--- config.mk ---
export PLATFORM = ihp-sg13g2
export DESIGN_NAME = nw_align_decoder
export DESIGN_NICKNAME = d
export VERILOG_FILES = /design/src/rtl/nw_pkg.sv /design/src/rtl/nw_step_classify.sv /design/src/rtl/nw_align_decoder.sv
export SDC_FILE = /design/constraint.sdc
export NUM_CORES = 1
export LEC_CHECK = 0
export BUFFER_PORTS_ARGS = -buffer_cell sg13g2_buf_4
export CORE_UTILIZATION = 45
export CTS_BUF_LIST = sg13g2_buf_8
export CTS_CLUSTER_SIZE = 4
export DETAILED_ROUTE_END_ITERATION = 10
export PLACE_DENSITY = 0.78
export SETUP_SLACK_MARGIN = 0.2
export SYNTH_ARGS = -nofsm -noshare
export SYNTH_HDL_FRONTEND = slang
export SYNTH_SLANG_ARGS = --single-unit
--- constraint.sdc ---
create_clock -name clk -period 6.2 [get_ports clk]
set_clock_uncertainty 0.05 [all_clocks]
set_input_delay 1.55 -clock clk [delete_from_list [all_inputs] [get_ports clk]]
set_output_delay 1.55 -clock clk [all_outputs]
set_load 0.01 [all_outputs]
--- src/rtl/nw_pkg.sv ---
// Shared definitions for the Needleman-Wunsch traceback decode path:
// alignment op encodings, grid traceback direction codes, default weights
// and the decoder state encoding.
package nw_pkg;

    // Alignment operation codes carried on out_op.
    localparam logic [1:0] OP_MATCH    = 2'b00;
    localparam logic [1:0] OP_MISMATCH = 2'b01;
    localparam logic [1:0] OP_INS      = 2'b10;  // gap in s1, s2 char consumed
    localparam logic [1:0] OP_DEL      = 2'b11;  // gap in s2, s1 char consumed

    // Grid traceback directions. TOP moves one row up (DEL), LEFT moves
    // one column left (INS), CORNER moves diagonally (MATCH/MISMATCH).
    localparam logic [1:0] TOP_DIR    = 2'b01;
    localparam logic [1:0] LEFT_DIR   = 2'b10;
    localparam logic [1:0] CORNER_DIR = 2'b11;

    // Default scoring weights, identical to the grid's.
    localparam int DEF_MATCH    = 1;
    localparam int DEF_INDEL    = -1;
    localparam int DEF_MISMATCH = -1;

    // Decoder control states.
    typedef enum logic [2:0] {
        S_IDLE  = 3'd0,
        S_FIRST = 3'd1,
        S_RUN   = 3'd2,
        S_FLUSH = 3'd3,
        S_DONE  = 3'd4,
        S_ERR   = 3'd5
    } dec_state_t;

endpackage

--- src/rtl/nw_step_classify.sv ---
// Combinational classifier for one traceback step prev -> cur.
// The step is legal only when cur lies inside the grid and cur is exactly
// one cell left, up, or diagonally up-left of prev. c1_in/c2_in are the
// characters at prev (s1[prev.y], s2[prev.x]); the gap side is zeroed.
module nw_step_classify
    import nw_pkg::*;
#(
    parameter int LENGTH      = 10,
    parameter int CWIDTH      = 2,
    parameter int CORD_LENGTH = 8
) (
    input  logic [CORD_LENGTH-1:0] prev_x,
    input  logic [CORD_LENGTH-1:0] prev_y,
    input  logic [CORD_LENGTH-1:0] cur_x,
    input  logic [CORD_LENGTH-1:0] cur_y,
    input  logic [CWIDTH-1:0]      c1_in,
    input  logic [CWIDTH-1:0]      c2_in,
    output logic [1:0]             op,
    output logic [CWIDTH-1:0]      c1,
    output logic [CWIDTH-1:0]      c2,
    output logic                   illegal
);

    localparam logic [CORD_LENGTH-1:0] LIM = CORD_LENGTH'(LENGTH);
    localparam logic [CORD_LENGTH-1:0] ONE = CORD_LENGTH'(1);

    logic [CORD_LENGTH-1:0] dx;
    logic [CORD_LENGTH-1:0] dy;
    logic                   out_of_range;

    // Deltas wrap modulo 2^CORD_LENGTH, so the range check must come first.
    assign dx           = prev_x - cur_x;
    assign dy           = prev_y - cur_y;
    assign out_of_range = (cur_x >= LIM) || (cur_y >= LIM);

    // Map the step delta to an alignment op; anything else is illegal.
    always_comb begin
        op      = OP_MATCH;
        c1      = '0;
        c2      = '0;
        illegal = 1'b0;
        if (out_of_range) begin
            illegal = 1'b1;
        end else if (dx == ONE && dy == ONE) begin
            op = (c1_in == c2_in) ? OP_MATCH : OP_MISMATCH;
            c1 = c1_in;
            c2 = c2_in;
        end else if (dx == ONE && dy == '0) begin
            op = OP_INS;
            c2 = c2_in;
        end else if (dx == '0 && dy == ONE) begin
            op = OP_DEL;
            c1 = c1_in;
        end else begin
            illegal = 1'b1;
        end
    end

endmodule

--- src/rtl/nw_align_decoder.sv ---
// Converts the Needleman-Wunsch traceback coordinate stream (starting at
// (LENGTH-1, LENGTH-1), ending at (0,0)) into a per-column alignment op
// stream with the aligned characters.
//
// Handshakes: a transfer happens on a rising clk edge where valid && ready
// are both high; valid never depends combinationally on ready, and a
// presented op holds stable until taken. in_ready depends on out_ready only
// so that the single output register can be refilled in the cycle it drains.
//
// Optional feature: define NW_ALIGN_DECODER_SCORE_EN to accumulate the
// alignment score over consumed ops; otherwise score is tied to 0.
module nw_align_decoder
    import nw_pkg::*;
#(
    parameter int LENGTH      = 10,
    parameter int CWIDTH      = 2,
    parameter int SWIDTH      = 16,
    parameter int CORD_LENGTH = 8,
    parameter int MATCH       = DEF_MATCH,
    parameter int INDEL       = DEF_INDEL,
    parameter int MISMATCH    = DEF_MISMATCH
) (
    input  logic                     clk,
    input  logic                     reset,
    input  logic [LENGTH*CWIDTH-1:0] s1,
    input  logic [LENGTH*CWIDTH-1:0] s2,
    input  logic                     start,
    input  logic                     in_valid,
    output logic                     in_ready,
    input  logic [CORD_LENGTH-1:0]   in_x,
    input  logic [CORD_LENGTH-1:0]   in_y,
    output logic                     out_valid,
    input  logic                     out_ready,
    output logic [1:0]               out_op,
    output logic [CWIDTH-1:0]        out_c1,
    output logic [CWIDTH-1:0]        out_c2,
    output logic                     out_last,
    output logic                     done,
    output logic                     error,
    output logic signed [SWIDTH-1:0] score,
    output logic [2:0]               dbg_state
);

    localparam logic [CORD_LENGTH-1:0] LAST = CORD_LENGTH'(LENGTH - 1);

    dec_state_t             state, state_next;
    logic [CORD_LENGTH-1:0] prev_x, prev_y;
    logic [CWIDTH-1:0]      c1_sel, c2_sel;
    logic [1:0]             cls_op;
    logic [CWIDTH-1:0]      cls_c1, cls_c2;
    logic                   cls_illegal;
    logic                   out_free;
    logic                   accept;
    logic                   cur_origin;
    logic                   ld_prev, ld_step, ld_flush, drop;

    assign dbg_state  = state;
    assign out_free   = !out_valid || out_ready;
    assign cur_origin = (in_x == '0) && (in_y == '0);

    // Pick the characters at prev; constant-index mux keeps index widths exact.
    always_comb begin
        c1_sel = '0;
        c2_sel = '0;
        for (int i = 0; i < LENGTH; i++) begin
            if (prev_y == CORD_LENGTH'(i)) c1_sel = s1[i*CWIDTH +: CWIDTH];
            if (prev_x == CORD_LENGTH'(i)) c2_sel = s2[i*CWIDTH +: CWIDTH];
        end
    end

    nw_step_classify #(
        .LENGTH      (LENGTH),
        .CWIDTH      (CWIDTH),
        .CORD_LENGTH (CORD_LENGTH)
    ) u_classify (
        .prev_x  (prev_x),
        .prev_y  (prev_y),
        .cur_x   (in_x),
        .cur_y   (in_y),
        .c1_in   (c1_sel),
        .c2_in   (c2_sel),
        .op      (cls_op),
        .c1      (cls_c1),
        .c2      (cls_c2),
        .illegal (cls_illegal)
    );

    // State register.
    always_ff @(posedge clk or negedge reset) begin
        if (!reset) state <= S_IDLE;
        else        state <= state_next;
    end

    // Next state, datapath load strobes and level outputs; start overrides all.
    always_comb begin
        state_next = state;
        ld_prev    = 1'b0;
        ld_step    = 1'b0;
        ld_flush   = 1'b0;
        drop       = 1'b0;
        in_ready   = 1'b0;
        done       = 1'b0;
        error      = 1'b0;
        case (state)
            S_FIRST, S_RUN: in_ready = out_free;
            S_DONE:         done     = 1'b1;
            S_ERR:          error    = 1'b1;
            default:        ;
        endcase
        accept = in_valid && in_ready;

        if (start) begin
            state_next = S_FIRST;
            drop       = 1'b1;
        end else begin
            case (state)
                S_FIRST: begin
                    if (accept) begin
                        if (in_x == LAST && in_y == LAST) begin
                            ld_prev    = 1'b1;
                            state_next = cur_origin ? S_FLUSH : S_RUN;
                        end else begin
                            drop       = 1'b1;
                            state_next = S_ERR;
                        end
                    end
                end
                S_RUN: begin
                    if (accept) begin
                        if (cls_illegal) begin
                            drop       = 1'b1;
                            state_next = S_ERR;
                        end else begin
                            ld_step    = 1'b1;
                            ld_prev    = 1'b1;
                            if (cur_origin) state_next = S_FLUSH;
                        end
                    end
                end
                S_FLUSH: begin
                    // out_last marks that the (0,0) op is already in the register.
                    if (out_valid && out_last) begin
                        if (out_ready) state_next = S_DONE;
                    end else if (out_free) begin
                        ld_flush = 1'b1;
                    end
                end
                default: ;
            endcase
        end
    end

    // Previous-coordinate register.
    always_ff @(posedge clk or negedge reset) begin
        if (!reset) begin
            prev_x <= '0;
            prev_y <= '0;
        end else if (ld_prev) begin
            prev_x <= in_x;
            prev_y <= in_y;
        end
    end

    // Single output register: drop, load a step op, load the (0,0) op, or drain.
    always_ff @(posedge clk or negedge reset) begin
        if (!reset) begin
            out_valid <= 1'b0;
            out_op    <= '0;
            out_c1    <= '0;
            out_c2    <= '0;
            out_last  <= 1'b0;
        end else if (drop) begin
            out_valid <= 1'b0;
            out_op    <= '0;
            out_c1    <= '0;
            out_c2    <= '0;
            out_last  <= 1'b0;
        end else if (ld_step) begin
            out_valid <= 1'b1;
            out_op    <= cls_op;
            out_c1    <= cls_c1;
            out_c2    <= cls_c2;
            out_last  <= 1'b0;
        end else if (ld_flush) begin
            out_valid <= 1'b1;
            out_op    <= (s1[CWIDTH-1:0] == s2[CWIDTH-1:0]) ? OP_MATCH : OP_MISMATCH;
            out_c1    <= s1[CWIDTH-1:0];
            out_c2    <= s2[CWIDTH-1:0];
            out_last  <= 1'b1;
        end else if (out_valid && out_ready) begin
            out_valid <= 1'b0;
        end
    end

`ifdef NW_ALIGN_DECODER_SCORE_EN
    logic signed [SWIDTH-1:0] weight;
    logic signed [SWIDTH-1:0] score_q;

    // Weight of the op currently presented.
    always_comb begin
        case (out_op)
            OP_MATCH:    weight = SWIDTH'(MATCH);
            OP_MISMATCH: weight = SWIDTH'(MISMATCH);
            default:     weight = SWIDTH'(INDEL);
        endcase
    end

    // Wrap-around accumulation over every consumed op; start clears it.
    always_ff @(posedge clk or negedge reset) begin
        if (!reset)                       score_q <= '0;
        else if (start)                   score_q <= '0;
        else if (out_valid && out_ready)  score_q <= score_q + weight;
    end

    assign score = score_q;
`else
    logic unused_weights;
    assign unused_weights = ^{MATCH[0], INDEL[0], MISMATCH[0]};
    assign score          = '0;
`endif

endmodule
==> results of run 1 <==
registers in the layout, indices dropped and copies added (netlist names):
signal,count
prev_x,8
prev_y,8
dbg_state,3
out_c1,2
out_c2,2
out_op,2
out_last,1
out_valid,1
how the worst min path moves through the flow:
| stage | startpoint | to | slack, ps | cells after the start |
|---|---|---|---|---|
| global placement | out_c2[1] | out_c2[1] | 230 | 2 |
| floorplan | prev_x[7] | prev_x[7] | 220 | 1 |
| global route | out_c2[1] | out_c2[1] | 270 | 2 |
| CTS | out_c2[1] | out_c2[1] | 240 | 2 |
| finish | out_c2[1] | out_c2[1] | 240 | 2 |
| detailed placement | out_c2[1] | out_c2[1] | 230 | 2 |
report_power, final:
part           switching, mW  internal (mW)
clock                 0.0397         0.0600
sequential           0.00847          0.251
combinational         0.0700         0.0688
total                  0.118          0.380
through the flow:
stage / worst slack, ps / utilization / std cells / hold slack (ps) / power [mW]
2_1_floorplan: 2800 / - / 406 / 221 / 0.341
3_3_place_gp: 2550 / 0.535 / 456 / 227 / 0.396
3_5_place_dp: 2420 / 0.535 / 456 / 233 / 0.399
4_1_cts: 2580 / 0.546 / 462 / 242 / 0.500
5_1_grt: 2420 / 0.546 / 462 / 265 / 0.523
6_report: 2570 / 0.546 / 462 / 237 / 0.498
layout make-up:
type	instances	area, µm²	area share
clock buffer	5	118	0.0189
timing repair buffer	95	1230	0.197
tie	16	116	0.0186
clock inverter	1	5.44	0.000872
sequential	27	1320	0.212
inverter	24	131	0.0209
multi-input combinational	294	3320	0.532
layer usage:
metal | global-route usage | wire (µm) | vias up
Metal1 | - | - | 1517
Metal2 | 0.196 | 6250 | 1299
Metal3 | 0.120 | 5160 | 68
Metal4 | 0 | 307 | 2
Metal5 | 0 | 12 | -
kinds of logic (layout without fill, tap and decap cells):
logic type	Yosys count	after routing	share of synthesized area
DFF	27	27	0.249
AOI/OAI and AO/OA	78	78	0.149
buffers and inverters	69	125	0.124
xor gates and xnor gates	14	14	0.0383
and+or+nand+nor	175	175	0.320
muxes	27	27	0.119
other	1	16	0.00137
critical path: stages:
cell      delay, ps
buf_4            70
inv_1            40
a221oi_1        200
buf_4           170
cells in the final DEF (no fill, tap or decap), types with 18 or more instances in the layout:
cell,instances
nand2_1,19
o21ai_1,29
buf_1,21
a21oi_1,27
nor3_1,21
and2_1,18
dfrbpq_1,27
mux2_1,20
inv_1,25
nor2_1,26
buf_4,74
==> out/summary.md, run 1 <==
In this run the remaining antenna-violating nets after routing total 0. Dividing the detail-routed wire length by the instance count gives 25.4 µm. The area overhead of the layout relative to synthesis is 17.6%.

The max-fanout violation count is 0, and the biggest fanout along the worst timing path is 3. The path class of the tightest hold or removal check is register to register. The commonest cells after synthesis are o21ai_1, a21oi_1, dfrbpq_1.

Yosys instantiated no cell more often than o21ai_1. Post-detailed-placement half-perimeter wirelength: 10000 µm. The total of endpoints with negative setup slack in the final report is 0.

The number of buffers inserted by hold repair at cts came out at 0. For the via count of the first global-routing pass, the log shows 2979. The overall track demand over capacity in global routing was 0.0770.

The tree is rooted in a buf_8. Synthesis inferred 27 register bits. Tracing the worst setup path back leads to its startpoint at out_ready.

Data on the critical path is required at its endpoint by 4600 ps. The tightest slew margin relative to the limit is 0.859, and the transition at the pin with the smallest max-transition slack is 353 ps. STA classifies the critical path endpoint as a primary output.

The post-CTS setup repair buffer count is 0. Peak clock frequency supported by timing: 276 MHz. The tools report the type of element launching the critical path as an input pin. The total I/O pin count is 91, and the number of standard-cell rows in the floorplan is 28.

The number of failing hold endpoints at the final stage is 0. The tools report the CTS buffer count as 5. The total of buffers placed on input and output ports is 74, and the instance area at placement is 6120 µm². The number of antenna cells inserted is 0, and the count of mapped cells out of synthesis is 391. The chip height was 144 µm; the DRC violation count after routing was 0. The tools report the initial standard-cell utilization of the core as 0.464. The run finished with clean final reports.

In the post-synthesis netlist, the biggest area contributors are dfrbpq_1, mux2_1, mux4_1. The run gives 36 as the count of distinct cell types in the synthesized netlist. The tools report the weighted congestion at the end of routability-driven global placement as 0.559. The routed layout has 2886 vias. In this run the critical register-to-register path is launched from prev_x[2].

Share of synthesized area occupied by flip-flops and latches: 0.249. The detailed router finished its first iteration with 326 violations. The finished cells cover 6240 µm². The clock-pin slew on the worst setup and hold paths came out at 30 ps. The endpoint identified for the worst register-to-register timing path is prev_y[0]. The first global-routing pass estimated 18400 µm of wire. The overall die width came out at 144 µm. The clock tree synthesis step divided the H-tree into 2 levels.

The portion of synthesized cell area occupied by the leading cell type was 0.249. The final global-route overflow total came out at 0. TritonCTS built the clock tree.

Power spread over the standard cell area amounts to 79.9 nW/µm². Entering global routing, the biggest net connects 9 pins. The peak supply drop came out at 0.918 mV. For the worst-skew pair, the clock arrives at the later sink with an insertion delay of 140 ps.

The synthesized design spends more area on one cell type than any other, namely dfrbpq_1. After synthesis, the mean cell area works out to 13.6 µm². Clock tree synthesis found a total of 27 sinks. The share of post-route cells with drive strength above 1 works out to 0.188. Timing endpoint of the critical path: in_ready. Time the worst path needs with I/O delays and setup: 3630 ps. For the initial antenna violation count, the log shows 0. Prevailing post-synth register cell: dfrbpq_1. At the worst endpoint, the arrival time is 2030 ps. For the post-cts repair resize count, the log shows 0. The type of the worst setup path is input pin to primary output. The total number of yosys warnings is 1.

Share of the cycle needed by the critical path after routing: 0.585. The run gives 2 as the maximum buffer depth of the clock tree. For the final max-slew violation count, the log shows 0.

The floorplan step defined a die boundary enclosing 20600 µm². The cell area that synthesis handed to floorplanning was 5310 µm². Setup repair after global routing left no endpoint under its margin. The count of inserted tapcells was 0; the number of fill cells was 650. The analysis attributes to cell leakage a power of 361 nW. The number of cells on the worst reg-to-reg path is 12, and the length of the first detailed-routing pass in iterations is 4. The post-route setup TNS was 0 ps. Dividing the detail-routed via count by the number of cells gives 6.25. The final layout contains routed wiring with a total length of 11700 µm. In this run the standard cell core region covers 11400 µm².

After the last flow step, the layout net total stands at 524. For the setup slack of the most critical reg-to-reg path, the log shows 3760 ps. The tool flagged a number of max-cap violations equal to 0.
(Power assumes the default switching activity.)
==> run 2: changes to the inputs <==
PLACE_DENSITY = 0.81   (was 0.78)
clock period = 3.3 ns   (was 6.2 ns; I/O delays follow)
==> run 2 against run 1 <==
- global-route usage increased by 0.15 points
- sequential share of layout area about the same
- register-to-register slack got worse by 2900 ps
- sequential cell count unchanged
- die area unchanged
- critical path depth increased by 8
- wire length increased by 1.3%
- critical endpoint is now prev_x[2]
- largest cell class unchanged
- highest routed layer is now Metal4
==> out/summary.md, run 2 (synthesis gave the netlist of run 1 again) <==
The post-detailed-route wirelength per cell works out to 25.7 µm (+1.1%). The multi-input logic area came out at 3320 µm² (unchanged). The logs give 463 (+0.22%) for the count of placed standard cells in the final layout, fillers left out and 27 (unchanged) for the total number of clock tree sinks.

The H-tree level count is 2 (unchanged). The total of endpoints with negative setup slack in the final report was 0 (unchanged). For the Metal2 track demand over resource in global routing, the log shows 0.205 (+0.00908). The tools report the post-route setup TNS as 0 ps (unchanged).

The post-route worst hold slack is 227 ps (-10.4 ps). The tools report the register area as 1320 µm² (unchanged). The per-cell via count in the routed design was 6.35 (+1.6%); the biggest fanout along the worst timing path was 8 (+5).

The clock-pin slew on the worst setup and hold paths was 30 ps (about the same); the number of fill cells was 662 (+1.8%). Initial antenna violation count: 0 (unchanged). The logs give 0 (unchanged) for the max-fanout violation count and 18700 µm (+1.4%) for the wire length of the first global-routing pass. The total I/O pin count was 91 (unchanged). The core box area is 11400 µm² (unchanged), and the arrival time at the worst endpoint is 2800 ps (+770 ps).

Type of the worst setup path: input pin to register. Combinational share of power: 0.279 (about the same). The DRC violation total after the first TritonRoute iteration came out at 263 (-19%).

For the number of failing hold endpoints at the final stage, the log shows 0 (unchanged). For the post-cts repair resize count, the log shows 0 (unchanged). The tools report the peak supply drop as 2.19 mV (+140%). The maximum buffer depth of the clock tree is 2 (unchanged).

The overall die width is 144 µm (unchanged). The run gives 0 (unchanged) as the DRC violation count after routing. The run gives 20600 µm² (unchanged) as the overall die area. For the number of max-cap violations, the log shows 0 (unchanged). The Metal3 usage is 0.118 (-0.00263), and the post-detailed-placement half-perimeter wirelength is 9940 µm (-0.72%). The logs give 5 (unchanged) for the CTS buffer count and 525 (+0.19%) for the final-stage net count. The tools report the sequential group share of total power as 0.512 (-0.009). Leaving out fill and tap cells, the most frequent cell in the layout is buf_4. The master cell of the clock root buffer was buf_8.

The number of buffers inserted by hold repair at cts is 0 (unchanged). The number of standard-cell rows in the floorplan was 28 (unchanged). The tools report the via count of the first global-routing pass as 2965 (-0.47%).

Type of element launching the critical path: an input pin. The global routing stage identified its most utilized layer as Metal2. The chip height was 144 µm (unchanged); the length of the first detailed-routing pass in iterations was 4 (unchanged). Share of post-route cells with drive strength above 1: 0.188 (-0.000407). STA classifies the critical path endpoint as a register.

The flow ran to the end, and the final reports show no timing, DRC or antenna violations. The areal power density over the cells was 152 nW/µm² (+91%); the cell-internal power was 714 µW (+88%). The tightest min-delay check is of the register to register type.

The number of antenna cells inserted was 0 (unchanged); the area overhead of the layout relative to synthesis was 17.7%. The final max-slew violation count is 0 (unchanged), and the final global-route overflow total is 0 (unchanged). Count of inserted tapcells: 0 (unchanged). The initial standard-cell utilization of the core is 0.464 (unchanged), and the overall track demand over capacity in global routing is 0.0785 (+0.00154). TritonCTS built the clock tree. The total of buffers placed on input and output ports came out at 74 (unchanged). The post-CTS setup repair buffer count was 0 (unchanged). Setup repair after global routing left no endpoint under its margin.

The share of the cycle needed by the critical path after routing is 0.853, and the transition at the pin with the smallest max-transition slack is 346 ps (-6.92 ps). The tools report the leakage power summed over all cells as 358 nW (-1.1%). The number of cells in the design after placement came out at 457 (+0.22%). The total routed wirelength was 11900 µm (+1.3%); the tightest slew margin relative to the limit was 0.862 (+0.00276). The Metal4 track demand over resource was 0.00136 (+0.00136); the share of power burned in the clock network was 0.209 (+0.008). After layout, the minimum clock period comes to 2810 ps. The library cells used most frequently in the layout, excluding fill and tap cells, are buf_4, o21ai_1, a21oi_1, dfrbpq_1, nor2_1. For the weighted congestion at the end of routability-driven global placement, the log shows 0.563 (+0.77%). The net switching power figure was 237 µW (+100%). The tools report the required time reported for the critical path endpoint as 3280 ps (-1320 ps). The total via count in the routed design is 2939 (+1.8%). The run gives 9 (unchanged) as the largest net degree at the start of global routing. The number of nets still failing antenna checks after routing is 0 (unchanged).

The share of total power consumed by net switching is 0.249 (+0.0119). Static timing analysis puts the maximum clock frequency at 355 MHz. The clock latency of the later-clocked register in the worst-skew pair is 150 ps (about the same).
==> run 2: changes by cell type in the layout (fill, tap and decap cells not counted), sizes merged <==
| cell | previous run | this run |
|---|---|---|
| buf | 100 | 101 |
==> run 2: area by class of cell <==
class,count,area share
Clock buffer,5,0.0189
Clock inverter,1,0.000871
Inverter,24,0.0209
Multi-Input combinational cell,294,0.532
Sequential cell,27,0.212
Tie cell,16,0.0186
Timing Repair Buffer,96,0.197
==> run 2: power groups by stage <==
| stage | clock (mW) | sequential, mW | combinational [mW] |
|---|---|---|---|
| 5_1_grt | 0.214 | 0.489 | 0.291 |
| 6_report | 0.198 | 0.487 | 0.265 |
| 3_5_place_dp | 0 | 0.490 | 0.261 |
| 4_1_cts | 0.203 | 0.486 | 0.264 |
| 2_1_floorplan | 0 | 0.488 | 0.153 |
| 3_3_place_gp | 0 | 0.489 | 0.255 |
==> run 2: routing by layer <==
layer	up-vias	routed length (µm)	share of wire
Metal5	-	0	0
Metal4	0	368	0.031
Metal3	81	5110	0.43
Metal2	1334	6400	0.54
Metal1	1524	-	-
==> run 2: critical path: stages <==
cell	delay [ps]
buf_4	70
buf_1	150
nor2b_1	200
a21o_1	140
a21o_1	80
a22oi_1	80
nor3_1	240
or3_1	200
nor4_1	60
o21ai_1	310
buf_1	240
mux2_1	190
==> run 2: metrics by stage <==
stage               utilization  instance area, µm²  total power, mW  setup WS, ps
finish                    0.547                6250            0.951           485
global placement          0.536                6130            0.745           545
CTS                       0.547                6250            0.954           539
detailed placement        0.536                6130            0.751           381
global route              0.547                6250            0.994           351
floorplan                     -                5420            0.641           852
==> run 2: worst paths after layout <==
kind,from,to,slack (ps),cells past startpoint
setup reg to reg,prev_x[0],prev_x[2],830,11
hold / removal,prev_x[5],prev_x[5],230,1
max in group asynchronous,reset,prev_y[6],2060,2
hold reg to reg,prev_x[5],prev_x[5],230,1
setup / recovery,in_x[2],prev_x[2],490,12
min in group asynchronous,reset,prev_y[7],830,1
==> run 3: changes to the inputs <==
ABC_AREA = 1   (was unset)
PLACE_DENSITY = 0.74   (was 0.81)
==> run 3 against run 2 <==
- final cell count rose by 14%
- synthesized area fell by 4.0%
- via count rose by 4.1%
- power rose by 1.6%
- global-route usage rose by 0.12 points
- fmax fell by 2.5%
- combinational power barely moved
- clock power fell by 3%
- sequential share of layout area rose by 0.36 points
- critical path depth rose by 7
- critical path type unchanged
- largest power group unchanged
- highest routed layer unchanged
==> out/summary.md, run 3 <==
The run finished with clean final reports. For the share of synthesized area occupied by flip-flops and latches, the log shows 0.260 (+0.0105). Total of endpoints with negative setup slack in the final report: 0 (unchanged).

Count of distinct cell types in the synthesized netlist: 32 (-11%). For the weighted congestion at the end of routability-driven global placement, the log shows 0.564 (+0.11%). Compared with the post-synthesis result, the final layout area differs by 20.6%. The length of the first detailed-routing pass in iterations was 4 (unchanged). The number of antenna cells inserted was 0 (unchanged); the peak clock frequency supported by timing was 346 MHz (-2.5%). The logs give 3052 (+2.9%) for the via count of the first global-routing pass and 662 (unchanged) for the number of fill cells. The biggest fanout along the worst timing path works out to 8 (unchanged).

The number of failing hold endpoints at the final stage was 0 (unchanged); the total of buffers placed on input and output ports was 74 (unchanged). Per-instance average area after synthesis: 11.4 µm² (-16%). The wire length of the first global-routing pass was 18500 µm (-1.1%). The amount of wire on Metal3 after detailed routing is 4910 µm (-3.9%), and the post-route setup TNS is 0 ps (unchanged).

The worst setup path is launched from an input pin. Sorting the synthesized cells by how often they occur yields nand2_1, inv_1, nand3_1. The core box area came out at 10800 µm² (-5.3%).

Instance area at placement: 6000 µm² (-2.1%). The total routed wirelength was 11700 µm (-1.9%); the post-detailed-route wirelength per cell was 22.1 µm (-14%). The Metal2 wire length is 6100 µm (-4.6%). Summed over all instances, the cell type with the most area after synthesis is dfrbpq_1. The logs give 1320 µm² (unchanged) for the register area and 3070 µm² (-7.7%) for the multi-input logic area. By instance count, the leading cell after synthesis is nand2_1. DRC violation total after the first TritonRoute iteration: 226 (-14%). The tools report the combined area of all synthesized cells as 5090 µm² (-4.0%). TritonCTS built the clock tree. The most common library cell in the layout ignoring fill and taps is buf_4. Number of max-cap violations: 0 (unchanged). Capturing element type of the critical path: a register. The time the worst path needs with I/O delays and setup was 2890 ps (+72.2 ps); the share of post-route cells with drive strength above 1 was 0.220 (+0.0322).

Transition at the pin with the smallest max-transition slack: 325 ps (-21.3 ps). The peak supply drop is 2.55 mV (+17%). The total number of yosys warnings was 1 (unchanged); the H-tree level count was 2 (unchanged).

Yosys attributes the largest share of cell area to dfrbpq_1, nand2_1, nand3_1. The prevailing post-synth register cell is dfrbpq_1. For the count of mapped cells out of synthesis, the log shows 445 (+14%). The chip height works out to 141 µm (-1.5%). The tools report the DRC violation count after routing as 0 (unchanged).

Clock tree synthesis selected as its root buffer the cell buf_8. The total I/O pin count came out at 91 (unchanged). The type of the worst min-delay path was register to register. The clock-pin slew on the worst setup and hold paths was 30 ps (about the same); the post-cts repair resize count was 0 (unchanged). For the clock latency of the later-clocked register in the worst-skew pair, the log shows 140 ps (about the same). For the post-layout instance area, the log shows 6140 µm² (-1.7%). The tools report the number of standard-cell rows in the floorplan as 27 (-3.6%). In the layout the commonest cells are buf_4, nand2_1, inv_1. The areal power density over the cells was 157 nW/µm² (+3.4%).

The run gives 3260 ps (-20 ps) as the required time reported for the critical path endpoint. The logs give 589 (+12%) for the final-stage net count and 2850 ps (+50 ps) for the arrival time at the worst endpoint. The portion of synthesized cell area occupied by the leading cell type is 0.260 (+0.0105). The initial standard-cell utilization of the core was 0.471 (+0.00614); the overall die area was 20000 µm² (-3.1%). The leakage power summed over all cells came out at 321 nW (-10%). The type of the worst setup path is input pin to register. The post-detailed-placement half-perimeter wirelength came out at 10100 µm (+1.4%). The overall die width was 141 µm (-1.5%). The share of the cycle needed by the critical path after routing was 0.875 (+0.0219). The tools report the share of the core filled with cells as 0.567 (+0.0208).

The logs give 5 (unchanged) for the CTS buffer count and 9 (unchanged) for the largest net degree at the start of global routing. The maximum buffer depth of the clock tree was 2 (unchanged). The overall power consumption is 966 µW (+1.6%), and the total number of clock tree sinks is 27 (unchanged). The tools report the tightest slew margin relative to the limit as 0.871 (+0.00849). The per-cell via count in the routed design was 5.80 (-8.6%); the overall track demand over capacity in global routing was 0.0797 (+0.00120).

Number of nets still failing antenna checks after routing: 0 (unchanged). The total length of routed Metal4 wires is 644 µm (+75%), and the final max-slew violation count is 0 (unchanged). The total via count in the routed design was 3059 (+4.1%); the synthesized flop and latch total was 27 (unchanged).

The count of inserted tapcells was 0 (unchanged). Max-fanout violation count: 0 (unchanged). The final global-route overflow total came out at 0 (unchanged). Setup repair after global routing left no endpoint under its margin. For the initial antenna violation count, the log shows 0 (unchanged).
[run 3: worst paths after layout]
check	startpoint	end	slack [ps]	cells after the start
worst max-delay path	in_x[0]	prev_y[0]	410	19
worst min-delay path	out_op[1]	out_op[1]	240	2
worst max register to register	prev_x[1]	prev_y[0]	910	17
worst min register to register	out_op[1]	out_op[1]	240	2
max in group asynchronous	reset	out_c1[1]	2080	2
min in group asynchronous	reset	prev_y[5]	850	1
[run 3: critical path, cell delays in order]
cell and delay [ps]:
buf_4 70, inv_4 30, nor2_2 70, nand2_2 60
nand3_1 80, nand3_1 150, nand3_1 90, nand2_2 70
xor2_1 100, nor2_1 80, nand3_1 130, nor3_2 170
nand3_1 170, nor2b_2 130, nor2_2 120, nand2_2 100
and2_2 130, buf_1 150, o21ai_1 110
[run 3: power breakdown]
group	switching (mW)	internal, mW
registers	0.0194	0.486
clock network	0.0800	0.113
logic	0.134	0.134
[run 3: cell families (layout without fill, tap and decap cells)]
logic type | Yosys count | after routing | synth area share
other cells | 1 | 16 | 0.00142
xor+xnor | 16 | 16 | 0.0456
simple gates | 280 | 280 | 0.490
buf+inv | 86 | 153 | 0.137
flops | 27 | 27 | 0.260
compound gates | 35 | 35 | 0.0662
[run 3: what timing repair did]
item,4_1_cts,5_1_grt
hold buffers,0,0
setup buffers,0,3
endpoints found under the setup margin,0,12
[run 3: routing by layer]
metal / global-route usage / share of wire / vias to the layer above
Metal1: - / - / 1617
Metal2: 0.205 / 0.52 / 1330
Metal3: 0.122 / 0.42 / 112
Metal4: 0.00139 / 0.055 / 0
Metal5: 0 / 0 / -
[run 3: layout make-up]
cell class / count / area share
sequential: 27 / 0.215
clock inverter: 1 / 0.000886
tie: 16 / 0.0189
inverter: 59 / 0.0552
timing repair buffer: 88 / 0.191
clock buffer: 5 / 0.0192
multi-input combinational: 331 / 0.499
[run 3: stage by stage]
stage	setup slack (ps)	hold WS [ps]	std cells
final	413	245	527
after global routing	163	268	527
after CTS	480	247	524
after detailed placement	327	238	518
after global placement	428	239	518
after floorplan	716	225	460
